### src/rtl/amp_pkg.sv
// Shared encodings and helpers for the amplifier protection monitor.
package amp_pkg;

  typedef enum logic [1:0] {
    ST_STARTUP  = 2'd0,
    ST_RUN      = 2'd1,
    ST_COOLDOWN = 2'd2,
    ST_LOCKOUT  = 2'd3
  } amp_state_e;

  localparam logic [1:0] FC_NONE = 2'd0;
  localparam logic [1:0] FC_OC   = 2'd1;
  localparam logic [1:0] FC_OV   = 2'd2;
  localparam logic [1:0] FC_UV   = 2'd3;

  localparam int ADC_MAX = 1023;

  // Saturate a signed ADC word into the 10-bit code range.
  function automatic logic [9:0] clamp10(input logic signed [31:0] x);
    logic [9:0] r;
    if (x < 0) begin
      r = '0;
    end else if (x > ADC_MAX) begin
      r = 10'(ADC_MAX);
    end else begin
      r = x[9:0];
    end
    return r;
  endfunction

endpackage

### src/rtl/prot_tick_gen.sv
// Evaluation tick divider: one-cycle tick every SAMPLE_DIV clocks.
module prot_tick_gen #(
  parameter int unsigned SAMPLE_DIV = 30
) (
  input  logic clk_i,
  input  logic rst_ni,
  output logic tick_o
);

  localparam int unsigned CntW = (SAMPLE_DIV > 1) ? $clog2(SAMPLE_DIV) : 1;
  localparam logic [CntW-1:0] CntLast = CntW'(SAMPLE_DIV - 1);

  logic [CntW-1:0] cnt_q, cnt_d;

  assign tick_o = (cnt_q == CntLast);

  always_comb begin
    cnt_d = tick_o ? '0 : cnt_q + 1'b1;
  end

  always_ff @(posedge clk_i or negedge rst_ni) begin
    if (!rst_ni) begin
      cnt_q <= '0;
    end else begin
      cnt_q <= cnt_d;
    end
  end

endmodule

### src/rtl/amp_protect_monitor.sv
// Clamps ADC voltage/current words, computes power and gates the power stage
// through a startup / run / cooldown / lockout protection FSM.
module amp_protect_monitor
  import amp_pkg::*;
#(
  parameter int unsigned SAMPLE_DIV    = 30,
  parameter int unsigned OV_LIMIT      = 900,
  parameter int unsigned UV_LIMIT      = 200,
  parameter int unsigned OC_LIMIT      = 800,
  parameter int unsigned OV_COUNT      = 4,
  parameter int unsigned OC_COUNT      = 2,
  parameter int unsigned STARTUP_TICKS = 64,
  parameter int unsigned RETRY_TICKS   = 1024,
  parameter int unsigned MAX_RETRY     = 3
) (
  input  logic        clk,
  input  logic        rst_n,
  input  logic [31:0] adc_v,
  input  logic [31:0] adc_a,
  input  logic        clr_fault,
  output logic        amp_en,
  output logic        fault,
  output logic [1:0]  fault_code,
  output logic [1:0]  state,
  output logic [19:0] power
);

  localparam logic [9:0]  OvLimW    = 10'(OV_LIMIT);
  localparam logic [9:0]  UvLimW    = 10'(UV_LIMIT);
  localparam logic [9:0]  OcLimW    = 10'(OC_LIMIT);
  localparam logic [7:0]  OvCntW    = 8'(OV_COUNT);
  localparam logic [7:0]  OcCntW    = 8'(OC_COUNT);
  localparam logic [7:0]  MaxRetryW = 8'(MAX_RETRY);
  localparam logic [15:0] StartupW  = 16'(STARTUP_TICKS);
  localparam logic [15:0] RetryW    = 16'(RETRY_TICKS);

  logic tick;

  prot_tick_gen #(
    .SAMPLE_DIV(SAMPLE_DIV)
  ) u_tick_gen (
    .clk_i (clk),
    .rst_ni(rst_n),
    .tick_o(tick)
  );

  amp_state_e  state_q, state_d;
  logic        amp_en_q, amp_en_d;
  logic        fault_q, fault_d;
  logic [1:0]  fc_q, fc_d;
  logic [19:0] power_q, power_d;
  logic [9:0]  v_c_q, v_c_d;
  logic [9:0]  a_c_q, a_c_d;
  logic [15:0] startup_q, startup_d;
  logic [7:0]  oc_run_q, oc_run_d;
  logic [7:0]  ov_run_q, ov_run_d;
  logic [7:0]  retry_q, retry_d;
  logic [15:0] cool_q, cool_d;
  logic [15:0] stable_q, stable_d;

  logic       oc, ov, uv, ok;
  logic [7:0] oc_run_nxt, ov_run_nxt;
  logic       oc_trip, ov_trip, trip;

  assign oc = (a_c_q > OcLimW);
  assign ov = (v_c_q > OvLimW);
  assign uv = (v_c_q < UvLimW);
  assign ok = !oc && !ov && !uv;

  // Saturating consecutive-tick run counters, valid only on tick cycles.
  assign oc_run_nxt = !oc ? '0 : (oc_run_q >= OcCntW) ? oc_run_q : oc_run_q + 8'd1;
  assign ov_run_nxt = !ov ? '0 : (ov_run_q >= OvCntW) ? ov_run_q : ov_run_q + 8'd1;
  assign oc_trip    = (oc_run_nxt >= OcCntW);
  assign ov_trip    = (ov_run_nxt >= OvCntW);
  assign trip       = oc_trip || ov_trip || uv;

  always_comb begin
    state_d   = state_q;
    amp_en_d  = amp_en_q;
    fault_d   = fault_q;
    fc_d      = fc_q;
    power_d   = power_q;
    startup_d = startup_q;
    oc_run_d  = oc_run_q;
    ov_run_d  = ov_run_q;
    retry_d   = retry_q;
    cool_d    = cool_q;
    stable_d  = stable_q;
    v_c_d     = clamp10(adc_v);
    a_c_d     = clamp10(adc_a);

    if (tick) begin
      power_d  = 20'(v_c_q) * 20'(a_c_q);
      oc_run_d = oc_run_nxt;
      ov_run_d = ov_run_nxt;

      unique case (state_q)
        ST_STARTUP: begin
          if (ok) begin
            startup_d = startup_q + 16'd1;
            if (startup_d == StartupW) begin
              state_d   = ST_RUN;
              amp_en_d  = 1'b1;
              startup_d = '0;
              stable_d  = '0;
            end
          end else begin
            startup_d = '0;
          end
        end
        ST_RUN: begin
          if (trip) begin
            amp_en_d = 1'b0;
            fault_d  = 1'b1;
            fc_d     = oc_trip ? FC_OC : (ov_trip ? FC_OV : FC_UV);
            retry_d  = retry_q + 8'd1;
            state_d  = (retry_d <= MaxRetryW) ? ST_COOLDOWN : ST_LOCKOUT;
            cool_d   = '0;
            stable_d = '0;
          end else begin
            // A long clean run re-arms the auto-retry budget.
            stable_d = stable_q + 16'd1;
            if (stable_q == 16'hFFFF) begin
              retry_d = '0;
            end
          end
        end
        ST_COOLDOWN: begin
          cool_d = cool_q + 16'd1;
          if (cool_d == RetryW) begin
            state_d   = ST_STARTUP;
            fault_d   = 1'b0;
            fc_d      = FC_NONE;
            cool_d    = '0;
            startup_d = '0;
          end
        end
        ST_LOCKOUT: begin
        end
        default: begin
          state_d = ST_STARTUP;
        end
      endcase
    end

    // clr_fault acts on any cycle but only from the faulted states.
    if (clr_fault && (state_q == ST_COOLDOWN || state_q == ST_LOCKOUT)) begin
      state_d   = ST_STARTUP;
      amp_en_d  = 1'b0;
      fault_d   = 1'b0;
      fc_d      = FC_NONE;
      retry_d   = '0;
      startup_d = '0;
      oc_run_d  = '0;
      ov_run_d  = '0;
      cool_d    = '0;
      stable_d  = '0;
    end
  end

  always_ff @(posedge clk or negedge rst_n) begin
    if (!rst_n) begin
      state_q   <= ST_STARTUP;
      amp_en_q  <= 1'b0;
      fault_q   <= 1'b0;
      fc_q      <= FC_NONE;
      power_q   <= '0;
      v_c_q     <= '0;
      a_c_q     <= '0;
      startup_q <= '0;
      oc_run_q  <= '0;
      ov_run_q  <= '0;
      retry_q   <= '0;
      cool_q    <= '0;
      stable_q  <= '0;
    end else begin
      state_q   <= state_d;
      amp_en_q  <= amp_en_d;
      fault_q   <= fault_d;
      fc_q      <= fc_d;
      power_q   <= power_d;
      v_c_q     <= v_c_d;
      a_c_q     <= a_c_d;
      startup_q <= startup_d;
      oc_run_q  <= oc_run_d;
      ov_run_q  <= ov_run_d;
      retry_q   <= retry_d;
      cool_q    <= cool_d;
      stable_q  <= stable_d;
    end
  end

  assign amp_en     = amp_en_q;
  assign fault      = fault_q;
  assign fault_code = fc_q;
  assign state      = state_q;
  assign power      = power_q;

endmodule

### config.mk
export PLATFORM = asap7
export DESIGN_NAME = amp_protect_monitor
export DESIGN_NICKNAME = d
export VERILOG_FILES = /design/src/rtl/amp_pkg.sv /design/src/rtl/prot_tick_gen.sv /design/src/rtl/amp_protect_monitor.sv
export SDC_FILE = /design/constraint.sdc
export NUM_CORES = 1
export LEC_CHECK = 0
export ABC_CLOCK_PERIOD_IN_PS = 710
export BUFFER_PORTS_ARGS = -buffer_cell BUFx2_ASAP7_75t_R
export CAP_MARGIN = 30
export CORE_MARGIN = 1
export CORE_UTILIZATION = 60
export CORNER = BC
export DETAILED_ROUTE_END_ITERATION = 10
export PLACE_DENSITY = 0.8
export SLEW_MARGIN = 20
export SYNTH_ARGS = -nofsm -noshare
export SYNTH_HDL_FRONTEND = slang
export SYNTH_SLANG_ARGS = --single-unit
### constraint.sdc
# times in ps, capacitances in fF
create_clock -name clk -period 710 [get_ports clk]
set_input_delay 106.5 -clock clk [delete_from_list [all_inputs] [get_ports clk]]
set_output_delay 106.5 -clock clk [all_outputs]
set_load 10 [all_outputs]
==> qor.csv, run 1 <==
stage,metric,value,unit
floorplanning,die area,316,um2
critical_path,CP endpoint kind,flip-flop,
pwr,worst vdd ir,6.33,mV
drt,via total after detailed routing,10332,
synth,XOR/XNOR share of the synthesized area,0.0828,
critical_path,crit path kind,reg -> reg,
grt,vias in the first global route,9432,
clocking,total CTS buffers,17,
clocking,Skew-Pair Late Insertion Delay,65,ps
synth,asr flop ratio synth,1.00,
critical_path,CP Buf/Inv Count,1,
pwr,total chip power,1.53,mW
grt,largest net degree at the start of global routing,58,
clocking,clock-pin slew on the worst setup and hold paths,13,ps
pwr,switching share of power,0.454,
layout,# diodes,0,
drt,Initial DRC Count,332,
grt,global-route wire length before repair,4420,um
drt,routed len/inst,1.83,um
timing,fin crit share,0.855,
synth,Mapped Cells,1129,
clocking,clock root buffer,BUFx4,
layout,share of post-route cells with drive strength above 1,0.311,
pwr,leakage,92.0,nW
synth,largest family of logic cells by synthesized area,simple AND/OR/NAND/NOR gates,
timing,Final Skew,5.94,ps
layout,most frequent cells in the layout,"159 x INVx1, 135 x NOR2x1, 123 x DFFASRHQNx1, 123 x TIEHIx1, 91 x BUFx2",
min_path,hold_sp,power[0],
drt,Final ANT Viol Nets,0,
timing,final setup TNS,0,ps
critical_path,CP Max Fanout,14,
place,I/O Buffers,92,
critical_path,Critical Path Start Type,flip-flop,
place,GP Congestion,0.604,
timing,FMAX,1650,MHz
drt,DR pass1 iterations,4,
place,DP HPWL,2000,um
synth,area share of the largest cell type after synthesis,0.312,
clocking,Post-CTS Hold Buffers,0,
timing,RSZ-0062 raised after global routing,false,
timing,Final Hold Fails,0,
pwr,Comb pwr share,0.629,
synth,Mapped Avg Cell Area,0.132,um2
synth,top_reg_cell synth,DFFASRHQNx1,
pwr,Power per Cell Area,9200,mW/mm2
clocking,H-tree lvl count,4,
critical_path,Critical R2R Launch,a_c_q[2],
run,Max-cap violations,0,
grt,Overflow after GRT,0,
clocking,total setup buffers inserted after CTS,0,
floorplanning,Rows,58,
synth,Synth area leader,DFFASRHQNx1,
synth,adder-cell share of the synthesized area,0.0961,
floorplanning,Initial Util,0.606,
outcome,outcome,finished clean,
floorplanning,core area,246,um2
floorplanning,Die X,17.8,um
layout,Layout Area Growth over Synthesis,11.6,%
timing,Period minus WS final,607,ps
clocking,post-cts gate resize count,0,
min_path,HP Class,reg -> reg,
timing,Worst Tran Pin Value,153,ps
layout,nets,1435,
critical_path,critical path required time,757,ps
clocking,clk sinks,123,
critical_path,CP top delay family,adder cells,
synth,simple-gate share of the synthesized area,0.247,
clocking,CTS tree,built,
critical_path,Critical Path Most Common Cell,FAx1,
pwr,Clk pwr share,0.188,
floorplanning,die span in y,17.8,um
layout,Filler Cells Inserted,1293,
floorplanning,boundary pin count,93,
timing,final setup fails,0,
layout,"commonest non-fill, non-tap cell in the layout",INVx1,
critical_path,crit-path cells,"NOR2x1, FAx1, INVx1, FAx1, XOR2x2, XOR2x2, FAx1, OA211x2, AO21x1, NOR2x1, FAx1, MAJx2, MAJx2, OA31x2, OAI21x1, AO21x1, XNOR2x2, OA21x2",
synth,Compound-Gate Fraction of Synth Area,0.183,
critical_path,Critical Path Source,a_c_q[2],
grt,GRT Total Usage,0.103,
drt,WL final,2640,um
clocking,CTS max path bufs,2,
pwr,Int Pwr,0.837,mW
layout,final core utilization,0.677,
pwr,total net switching power,0.695,mW
drt,number of vias per cell,7.18,
synth,Mapped Area,149,um2
drt,# DRC,0,
critical_path,CP peak stage delay,96,ps
synth,sequential area share after synthesis,0.312,
pwr,Reg power frac,0.183,
timing,Slew Limit Fails,0,
synth,Synth area leaders,"DFFASRHQNx1 31%, FAx1 7.9%, NOR2x1 7.9%",
synth,yosys warns,1,
critical_path,Worst EP arrival,654,ps
critical_path,slowest CP cell,FAx1,
synth,post-synth cell types,41,
timing,Max-slew headroom,0.521,
critical_path,"setup slack, reg-to-reg",103,ps
synth,Yosys reg bits,123,
==> worst paths after layout <==
check,cells past startpoint,end
worst max-delay path,18,power[16]
worst min-delay path,1,power[0]
worst max register to register,18,power[16]
worst min register to register,1,power[0]
max in group asynchronous,2,retry_q[5]
min in group asynchronous,1,startup_q[8]
==> logic make-up (layout without fill, tap and decap cells) <==
group | Yosys count | count (layout)
xor+xnor | 77 | 77
buf+inv | 214 | 286
compound gates | 237 | 237
simple gates | 400 | 400
other cells | 1 | 123
flops | 123 | 123
fa+ha+maj | 77 | 77
==> state kept, by name, indices dropped and copies added, names as in the netlist <==
signal            count
stable_q             16
amp_en                1
power                20
fault                 1
a_c_q                10
state                 2
cool_q               16
v_c_q                10
retry_q               8
startup_q            16
fault_code            2
oc_run_q              8
u_tick_gen.cnt_q      5
ov_run_q              8
==> layout make-up <==
class | count | area, um2 | share of cell area
clock buffer | 17 | 3.37 | 0.0202
timing repair buffer | 95 | 7.22 | 0.0433
tap | 116 | 3.38 | 0.0203
inverter | 159 | 6.95 | 0.0418
tie | 123 | 5.38 | 0.0323
sequential | 123 | 46.6 | 0.280
multi-input combinational | 791 | 90.9 | 0.546
clock inverter | 15 | 2.77 | 0.0166
==> metrics by stage <==
step | instances | worst slack, ps | hold slack (ps) | instance area [um2]
3_3_place_gp | 1406 | 118 | 38.6 | 160
5_1_grt | 1439 | 86.8 | 39.8 | 167
4_1_cts | 1439 | 104 | 38.7 | 167
3_5_place_dp | 1407 | 108 | 38.6 | 160
6_report | 1439 | 103 | 38.5 | 167
2_1_floorplan | 1251 | 181 | 28.3 | 155
==> synth_stat cells (6+ instances only) <==
cell	instances
AND5x1	7
AND4x1	13
AOI21x1	10
XNOR2x2	49
NAND2x1	57
AND3x1	17
AND2x2	32
NOR2x1	135
DFFASRHQNx1	123
OR2x2	48
OR5x1	10
OAI21x1	51
FAx1	58
OAI22x1	16
MAJx2	19
INVx1	159
AO32x1	6
OA211x2	14
BUFx2	47
OR3x1	32
BUFx6f	7
AO21x1	40
XOR2x2	28
OR4x1	35
OA21x2	79
==> layer usage <==
metal / vias up / track usage / share of wire / routed length (um)
M1: 3841 / - / - / -
M2: 5716 / 0.249 / 0.36 / 942
M3: 720 / 0.199 / 0.49 / 1280
M4: 55 / 0.0381 / 0.14 / 359
M5: 0 / 0.0216 / 0.019 / 49
M6: 0 / 0 / 0 / 0
M7: - / 0 / 0 / 0
==> power by group through the flow <==
stage          Sequential [mW]  Combinational (mW)  Clock [mW]
3_5_place_dp             0.284               0.965           0
3_3_place_gp             0.284               0.952           0
5_1_grt                  0.283                1.00       0.299
6_report                 0.281               0.964       0.288
4_1_cts                  0.281               0.966       0.289
2_1_floorplan            0.263               0.899           0
Power figures use the tool's default switching activity.
==> run 2, diff against run 1 <==
--- a/config.mk
+++ b/config.mk
@@ -9,10 +9,10 @@
 export BUFFER_PORTS_ARGS = -buffer_cell BUFx2_ASAP7_75t_R
 export CAP_MARGIN = 30
 export CORE_MARGIN = 1
-export CORE_UTILIZATION = 60
+export CORE_UTILIZATION = 50
 export CORNER = BC
 export DETAILED_ROUTE_END_ITERATION = 10
-export PLACE_DENSITY = 0.8
+export PLACE_DENSITY = 0.68
 export SLEW_MARGIN = 20
 export SYNTH_ARGS = -nofsm -noshare
 export SYNTH_HDL_FRONTEND = slang
==> run 2 against run 1 <==
  * Clock power grew 2%
  * Clock skew is 0.49 ps lower
  * Via count is 1.2% lower
  * Wire length rose by 2.3%
  * Worst setup slack worse by 2.8 ps
  * Power hardly changed
  * Count of clock-buffer cells in the layout grew 1
  * Worst hold slack better by 0.84 ps
  * Highest routed layer unchanged
==> qor.csv, run 2 (synthesis gave the netlist of run 1 again) <==
stage,metric,value,unit
place,"worst slack, placed",106,ps
clocking,Post-CTS Hold Buffers,0,
clocking,total CTS buffers,17,
run,Max-cap violations,0,
drt,via total after detailed routing,10204,
timing,FMAX,1640,MHz
outcome,outcome,finished clean,
pwr,worst vdd ir,3.34,mV
place,DP Area,161,um2
critical_path,CP endpoint,power[16],
clocking,clk sinks,123,
floorplanning,Die X,19.3,um
pwr,Int Pwr,0.843,mW
critical_path,Critical R2R Launch,v_c_q[3],
critical_path,Reg2Reg Depth,18,
clocking,Skew-Pair Late Insertion Delay,65,ps
clocking,total setup buffers inserted after CTS,0,
pwr,Reg power frac,0.183,
critical_path,CP endpoint kind,flip-flop,
timing,Max-slew headroom,0.514,
pwr,total net switching power,0.689,mW
floorplanning,Initial Util,0.509,
timing,Worst Tran Pin Value,155,ps
pwr,total chip power,1.53,mW
pwr,leakage,92.1,nW
floorplanning,boundary pin count,93,
drt,DR pass1 iterations,4,
timing,RSZ-0062 raised after global routing,false,
min_path,HP Class,reg -> reg,
layout,share of post-route cells with drive strength above 1,0.311,
floorplanning,die area,371,um2
grt,Overflow after GRT,0,
grt,GRT Max-Usage Layer,M2,
layout,# diodes,0,
drt,Final ANT Viol Nets,0,
grt,M4 Use GR,0.0306,
drt,Initial DRC Count,232,
critical_path,crit-path cells,"NOR2x1, FAx1, INVx1, FAx1, XOR2x2, XOR2x2, FAx1, OA211x2, AO21x1, NOR2x1, FAx1, MAJx2, MAJx2, OA31x2, OAI21x1, AO21x1, XNOR2x2, OA21x2",
layout,max FFs per register,20,
critical_path,Critical Path Start Type,flip-flop,
pwr,Power per Cell Area,9160,mW/mm2
critical_path,Worst EP arrival,658,ps
timing,fin crit share,0.859,
pwr,Comb pwr share,0.626,
clocking,post-cts gate resize count,0,
clocking,CTS tree,built,
timing,Period minus WS final,610,ps
pwr,Clk pwr share,0.191,
timing,Slew Limit Fails,0,
place,GP Congestion,0.582,
critical_path,reg2reg end,power[16],
critical_path,Critical Path Most Common Cell,FAx1,
clocking,CTS max path bufs,2,
clocking,clock-pin slew on the worst setup and hold paths,16,ps
critical_path,critical path required time,758,ps
timing,Final Skew,5.45,ps
timing,hold slack,39.3,ps
clocking,clock root buffer,BUFx4,
place,placed cell count,1417,
clocking,H-tree lvl count,4,
drt,routed len/inst,1.86,um
grt,GRT Total Usage,0.0919,
grt,GRT M2 Usage,0.236,
timing,final setup TNS,0,ps
grt,global-route wire length before repair,4470,um
timing,final setup fails,0,
layout,non-filler instance count after layout,1449,
place,DP HPWL,2060,um
floorplanning,Rows,63,
layout,most frequent cells in the layout,"159 x INVx1, 135 x NOR2x1, 123 x DFFASRHQNx1, 123 x TIEHIx1, 91 x BUFx2",
floorplanning,core area,293,um2
pwr,switching share of power,0.450,
floorplanning,die span in y,19.3,um
grt,largest net degree at the start of global routing,45,
timing,Final Hold Fails,0,
critical_path,Critical Path Source,v_c_q[3],
layout,"commonest non-fill, non-tap cell in the layout",INVx1,
grt,M3 GRT Util,0.168,
drt,WL final,2700,um
grt,vias in the first global route,9323,
critical_path,crit path kind,reg -> reg,
drt,# DRC,0,
critical_path,"setup slack, reg-to-reg",100,ps
critical_path,CP peak stage delay,95,ps
critical_path,CP Max Fanout,12,
timing,fin worst setup slack,100,ps
layout,final core utilization,0.571,
layout,final instance area,167,um2
critical_path,slowest CP cell,FAx1,
place,I/O Buffers,92,
drt,number of vias per cell,7.04,
layout,Layout Area Growth over Synthesis,12.1,%
layout,Filler Cells Inserted,1589,
layout,nets,1435,
==> run 2: changes by cell type in the layout (fill, tap and decap cells not counted) <==
cell          delta
CKINVDCx8        -1
INVx4            -1
CKINVDCx5p33     +1
INVx3            -1
CKINVDCx6p67     +1
BUFx8            +1
==> run 2: worst min-delay path by stage <==
stage / from / end / slack [ps] / cells past startpoint
after floorplan: u_tick_gen.cnt_q[0] / u_tick_gen.cnt_q[0] / 28 / 0
after global placement: ov_run_q[2] / ov_run_q[2] / 39 / 1
after detailed placement: ov_run_q[2] / ov_run_q[2] / 40 / 1
after CTS: ov_run_q[2] / ov_run_q[2] / 40 / 1
after global routing: ov_run_q[2] / ov_run_q[2] / 40 / 1
final: ov_run_q[2] / ov_run_q[2] / 39 / 1
==> run 2: cell type report <==
type	count	area, um2	area share
clock buffer	18	3.54	0.0212
clock inverter	14	2.96	0.0177
inverter	159	6.95	0.0416
multi-input combinational	791	90.9	0.543
sequential	123	46.6	0.279
tap	126	3.67	0.0220
tie	123	5.38	0.0322
timing repair buffer	95	7.22	0.0432
==> run 2: power by group through the flow <==
stage | Clock, mW | Combinational, mW | Sequential, mW
5_1_grt | 0.306 | 0.997 | 0.283
6_report | 0.293 | 0.959 | 0.280
3_5_place_dp | 0 | 0.961 | 0.284
2_1_floorplan | 0 | 0.899 | 0.263
4_1_cts | 0.297 | 0.963 | 0.280
3_3_place_gp | 0 | 0.953 | 0.284
==> run 2: worst max-delay path, delay by kind of cell, from the launching register on <==
family	cells	cell delay, ps
adders and majority gates	6	247
AOI/OAI and AO/OA	6	127
xor gates and xnor gates	3	81
DFF	1	78
and+or+nand+nor	2	42
buffers and inverters	1	14
==> run 2: routing by layer <==
metal	part of all wire	wire length (um)	vias to the layer above
M4	0.10	280	58
M1	-	-	3842
M3	0.46	1240	511
M6	0	0	0
M5	0.018	49	0
M2	0.42	1120	5793
M7	0	0	-
==> run 3, diff against run 2 <==
--- a/config.mk
+++ b/config.mk
@@ -5,14 +5,14 @@
 export SDC_FILE = /design/constraint.sdc
 export NUM_CORES = 1
 export LEC_CHECK = 0
-export ABC_CLOCK_PERIOD_IN_PS = 710
+export ABC_CLOCK_PERIOD_IN_PS = 530
 export BUFFER_PORTS_ARGS = -buffer_cell BUFx2_ASAP7_75t_R
 export CAP_MARGIN = 30
 export CORE_MARGIN = 1
 export CORE_UTILIZATION = 50
 export CORNER = BC
 export DETAILED_ROUTE_END_ITERATION = 10
-export PLACE_DENSITY = 0.68
+export PLACE_DENSITY = 0.71
 export SLEW_MARGIN = 20
 export SYNTH_ARGS = -nofsm -noshare
 export SYNTH_HDL_FRONTEND = slang
==> constraint.sdc (replaced) <==
# times in ps, capacitances in fF
create_clock -name clk -period 530 [get_ports clk]
set_input_delay 79.5 -clock clk [delete_from_list [all_inputs] [get_ports clk]]
set_output_delay 79.5 -clock clk [all_outputs]
set_load 10 [all_outputs]
==> run 3 against run 2 <==
  * Sequential power is 31% higher
  * Core utilization is 0.60 points higher
  * Die area stayed put
  * Wire length is 2.0% lower
  * Count of clock-buffer cells in the layout is 5 higher
  * Register-to-register slack worse by 87 ps
  * Power is 35% higher
  * Critical path depth is 1 higher
  * Fmax is 18% higher
  * Sequential share of layout area is 0.29 points lower
  * Final cell count is 2.3% higher
  * Critical path type unchanged
==> qor.csv, run 3 (synthesis gave the netlist of run 1 again) <==
stage,metric,value,unit
layout,Filler Cells Inserted,1610,
layout,max FFs per register,20,
timing,Max-slew headroom,0.521,
layout,"commonest non-fill, non-tap cell in the layout",INVx1,
layout,nets,1472,
drt,Final ANT Viol Nets,0,
floorplanning,boundary pin count,93,
outcome,outcome,finished clean,
drt,routed len/inst,1.78,um
clocking,CTS tree,built,
drt,WL M4,251,um
run,Max-cap violations,0,
layout,Register Area,46.6,um2
grt,Overflow after GRT,0,
layout,# diodes,0,
timing,Period minus WS final,517,ps
pwr,worst vdd ir,5.01,mV
layout,most frequent cells in the layout,"159 x INVx1, 135 x NOR2x1, 123 x DFFASRHQNx1, 123 x TIEHIx1, 93 x BUFx2",
timing,hold slack,25.1,ps
floorplanning,core area,293,um2
critical_path,CP Max Fanout,10,
drt,Initial DRC Count,272,
clocking,Post-CTS Hold Buffers,0,
drt,wire length on M3,1250,um
critical_path,crit-path cells,"BUFx6f, NOR2x1, FAx1, INVx1, FAx1, XOR2x2, XOR2x2, FAx1, BUFx3, OA222x2, NOR2x1, FAx1, MAJx2, MAJx2, OA31x2, OAI21x1, AO21x1, XNOR2x2, OA21x2",
place,I/O Buffers,92,
timing,FMAX,1940,MHz
drt,WL final,2640,um
critical_path,critical path required time,577,ps
clocking,total CTS buffers,17,
place,DP Area,163,um2
drt,# DRC,0,
pwr,Power per Cell Area,12300,mW/mm2
critical_path,CP peak stage delay,50,ps
place,placed cell count,1445,
layout,Layout Area Growth over Synthesis,13.2,%
timing,final setup fails,0,
drt,via total after detailed routing,10301,
floorplanning,Initial Util,0.509,
pwr,leakage,94.7,nW
clocking,Skew-Pair Late Insertion Delay,63,ps
layout,footprint of the multi-input gates,90.9,um2
timing,Worst Tran Pin Value,153,ps
critical_path,Critical Path Most Common Cell,FAx1,
grt,GRT Total Usage,0.0907,
layout,final core utilization,0.577,
grt,global-route wire length before repair,4470,um
grt,largest net degree at the start of global routing,50,
place,"worst slack, placed",-0.141,ps
clocking,clk sinks,123,
clocking,clock-pin slew on the worst setup and hold paths,11,ps
floorplanning,Rows,63,
critical_path,CP top delay family,adder cells,
floorplanning,Die X,19.3,um
critical_path,CP Buf/Inv Count,3,
timing,RSZ-0062 raised after global routing,true,
critical_path,crit path kind,reg -> reg,
critical_path,slowest CP cell,DFFASRHQNx1,
layout,share of post-route cells with drive strength above 1,0.329,
drt,DR pass1 iterations,4,
clocking,CTS max path bufs,2,
layout,final instance area,169,um2
pwr,total chip power,2.08,mW
timing,Final Hold Fails,0,
timing,fin crit share,0.975,
critical_path,Critical Path Start Type,flip-flop,
critical_path,CP endpoint kind,flip-flop,
drt,number of vias per cell,6.95,
floorplanning,die span in y,19.3,um
timing,Final Skew,3.79,ps
timing,final setup TNS,0,ps
min_path,HP Class,in -> async,
place,DP HPWL,2090,um
clocking,H-tree lvl count,4,
place,GP Congestion,0.592,
layout,non-filler instance count after layout,1483,
timing,fin worst setup slack,13.2,ps
drt,M2 Wirelength,1090,um
clocking,clock root buffer,BUFx4,
critical_path,Worst EP arrival,564,ps
grt,vias in the first global route,9587,
floorplanning,die area,371,um2
timing,Slew Limit Fails,0,
==> run 3: area by class of cell <==
class                           instances  share of cell area
Multi-Input combinational cell        791               0.538
Sequential cell                       123               0.276
Timing Repair Buffer                  132              0.0632
Inverter                              159              0.0412
Tie cell                              123              0.0318
Clock buffer                           23              0.0256
Tap cell                              126              0.0217
Clock inverter                          6             0.00267
==> run 3: timing repair <==
action / CTS / global route
gates resized for setup: 0 / 0
setup buffers: 2 / 7
endpoints found under the setup margin: 4 / 6
cloned: 0 / 0
pin swaps: 2 / 3
==> run 3: path summary, 6_finish.rpt <==
check	to	slack [ps]	from	cells past startpoint
worst min register to register	ov_run_q[7]	39	ov_run_q[7]	1
worst max register to register	power[16]	13	a_c_q[3]	19
min in group clk	a_c_q[4]	31	adc_a[4]	2
worst min-delay path	a_c_q[1]	25	rst_n	1
max in group asynchronous	stable_q[13]	423	rst_n	2
worst max-delay path	power[16]	13	a_c_q[3]	19
==> run 3: power breakdown <==
group	leakage, nW	switching [mW]	internal, mW
Sequential	13.2	0.0517	0.315
Clock	4.37	0.143	0.231
Combinational	77.1	0.696	0.639
Total	94.7	0.890	1.18
==> run 3: per-layer routing <==
| metal | GRT usage | part of all wire |
|---|---|---|
| M2 | 0.223 | 0.41 |
| M7 | 0 | 0 |
| M5 | 0.0207 | 0.019 |
| M6 | 0 | 0 |
| M4 | 0.0314 | 0.095 |
| M3 | 0.172 | 0.47 |
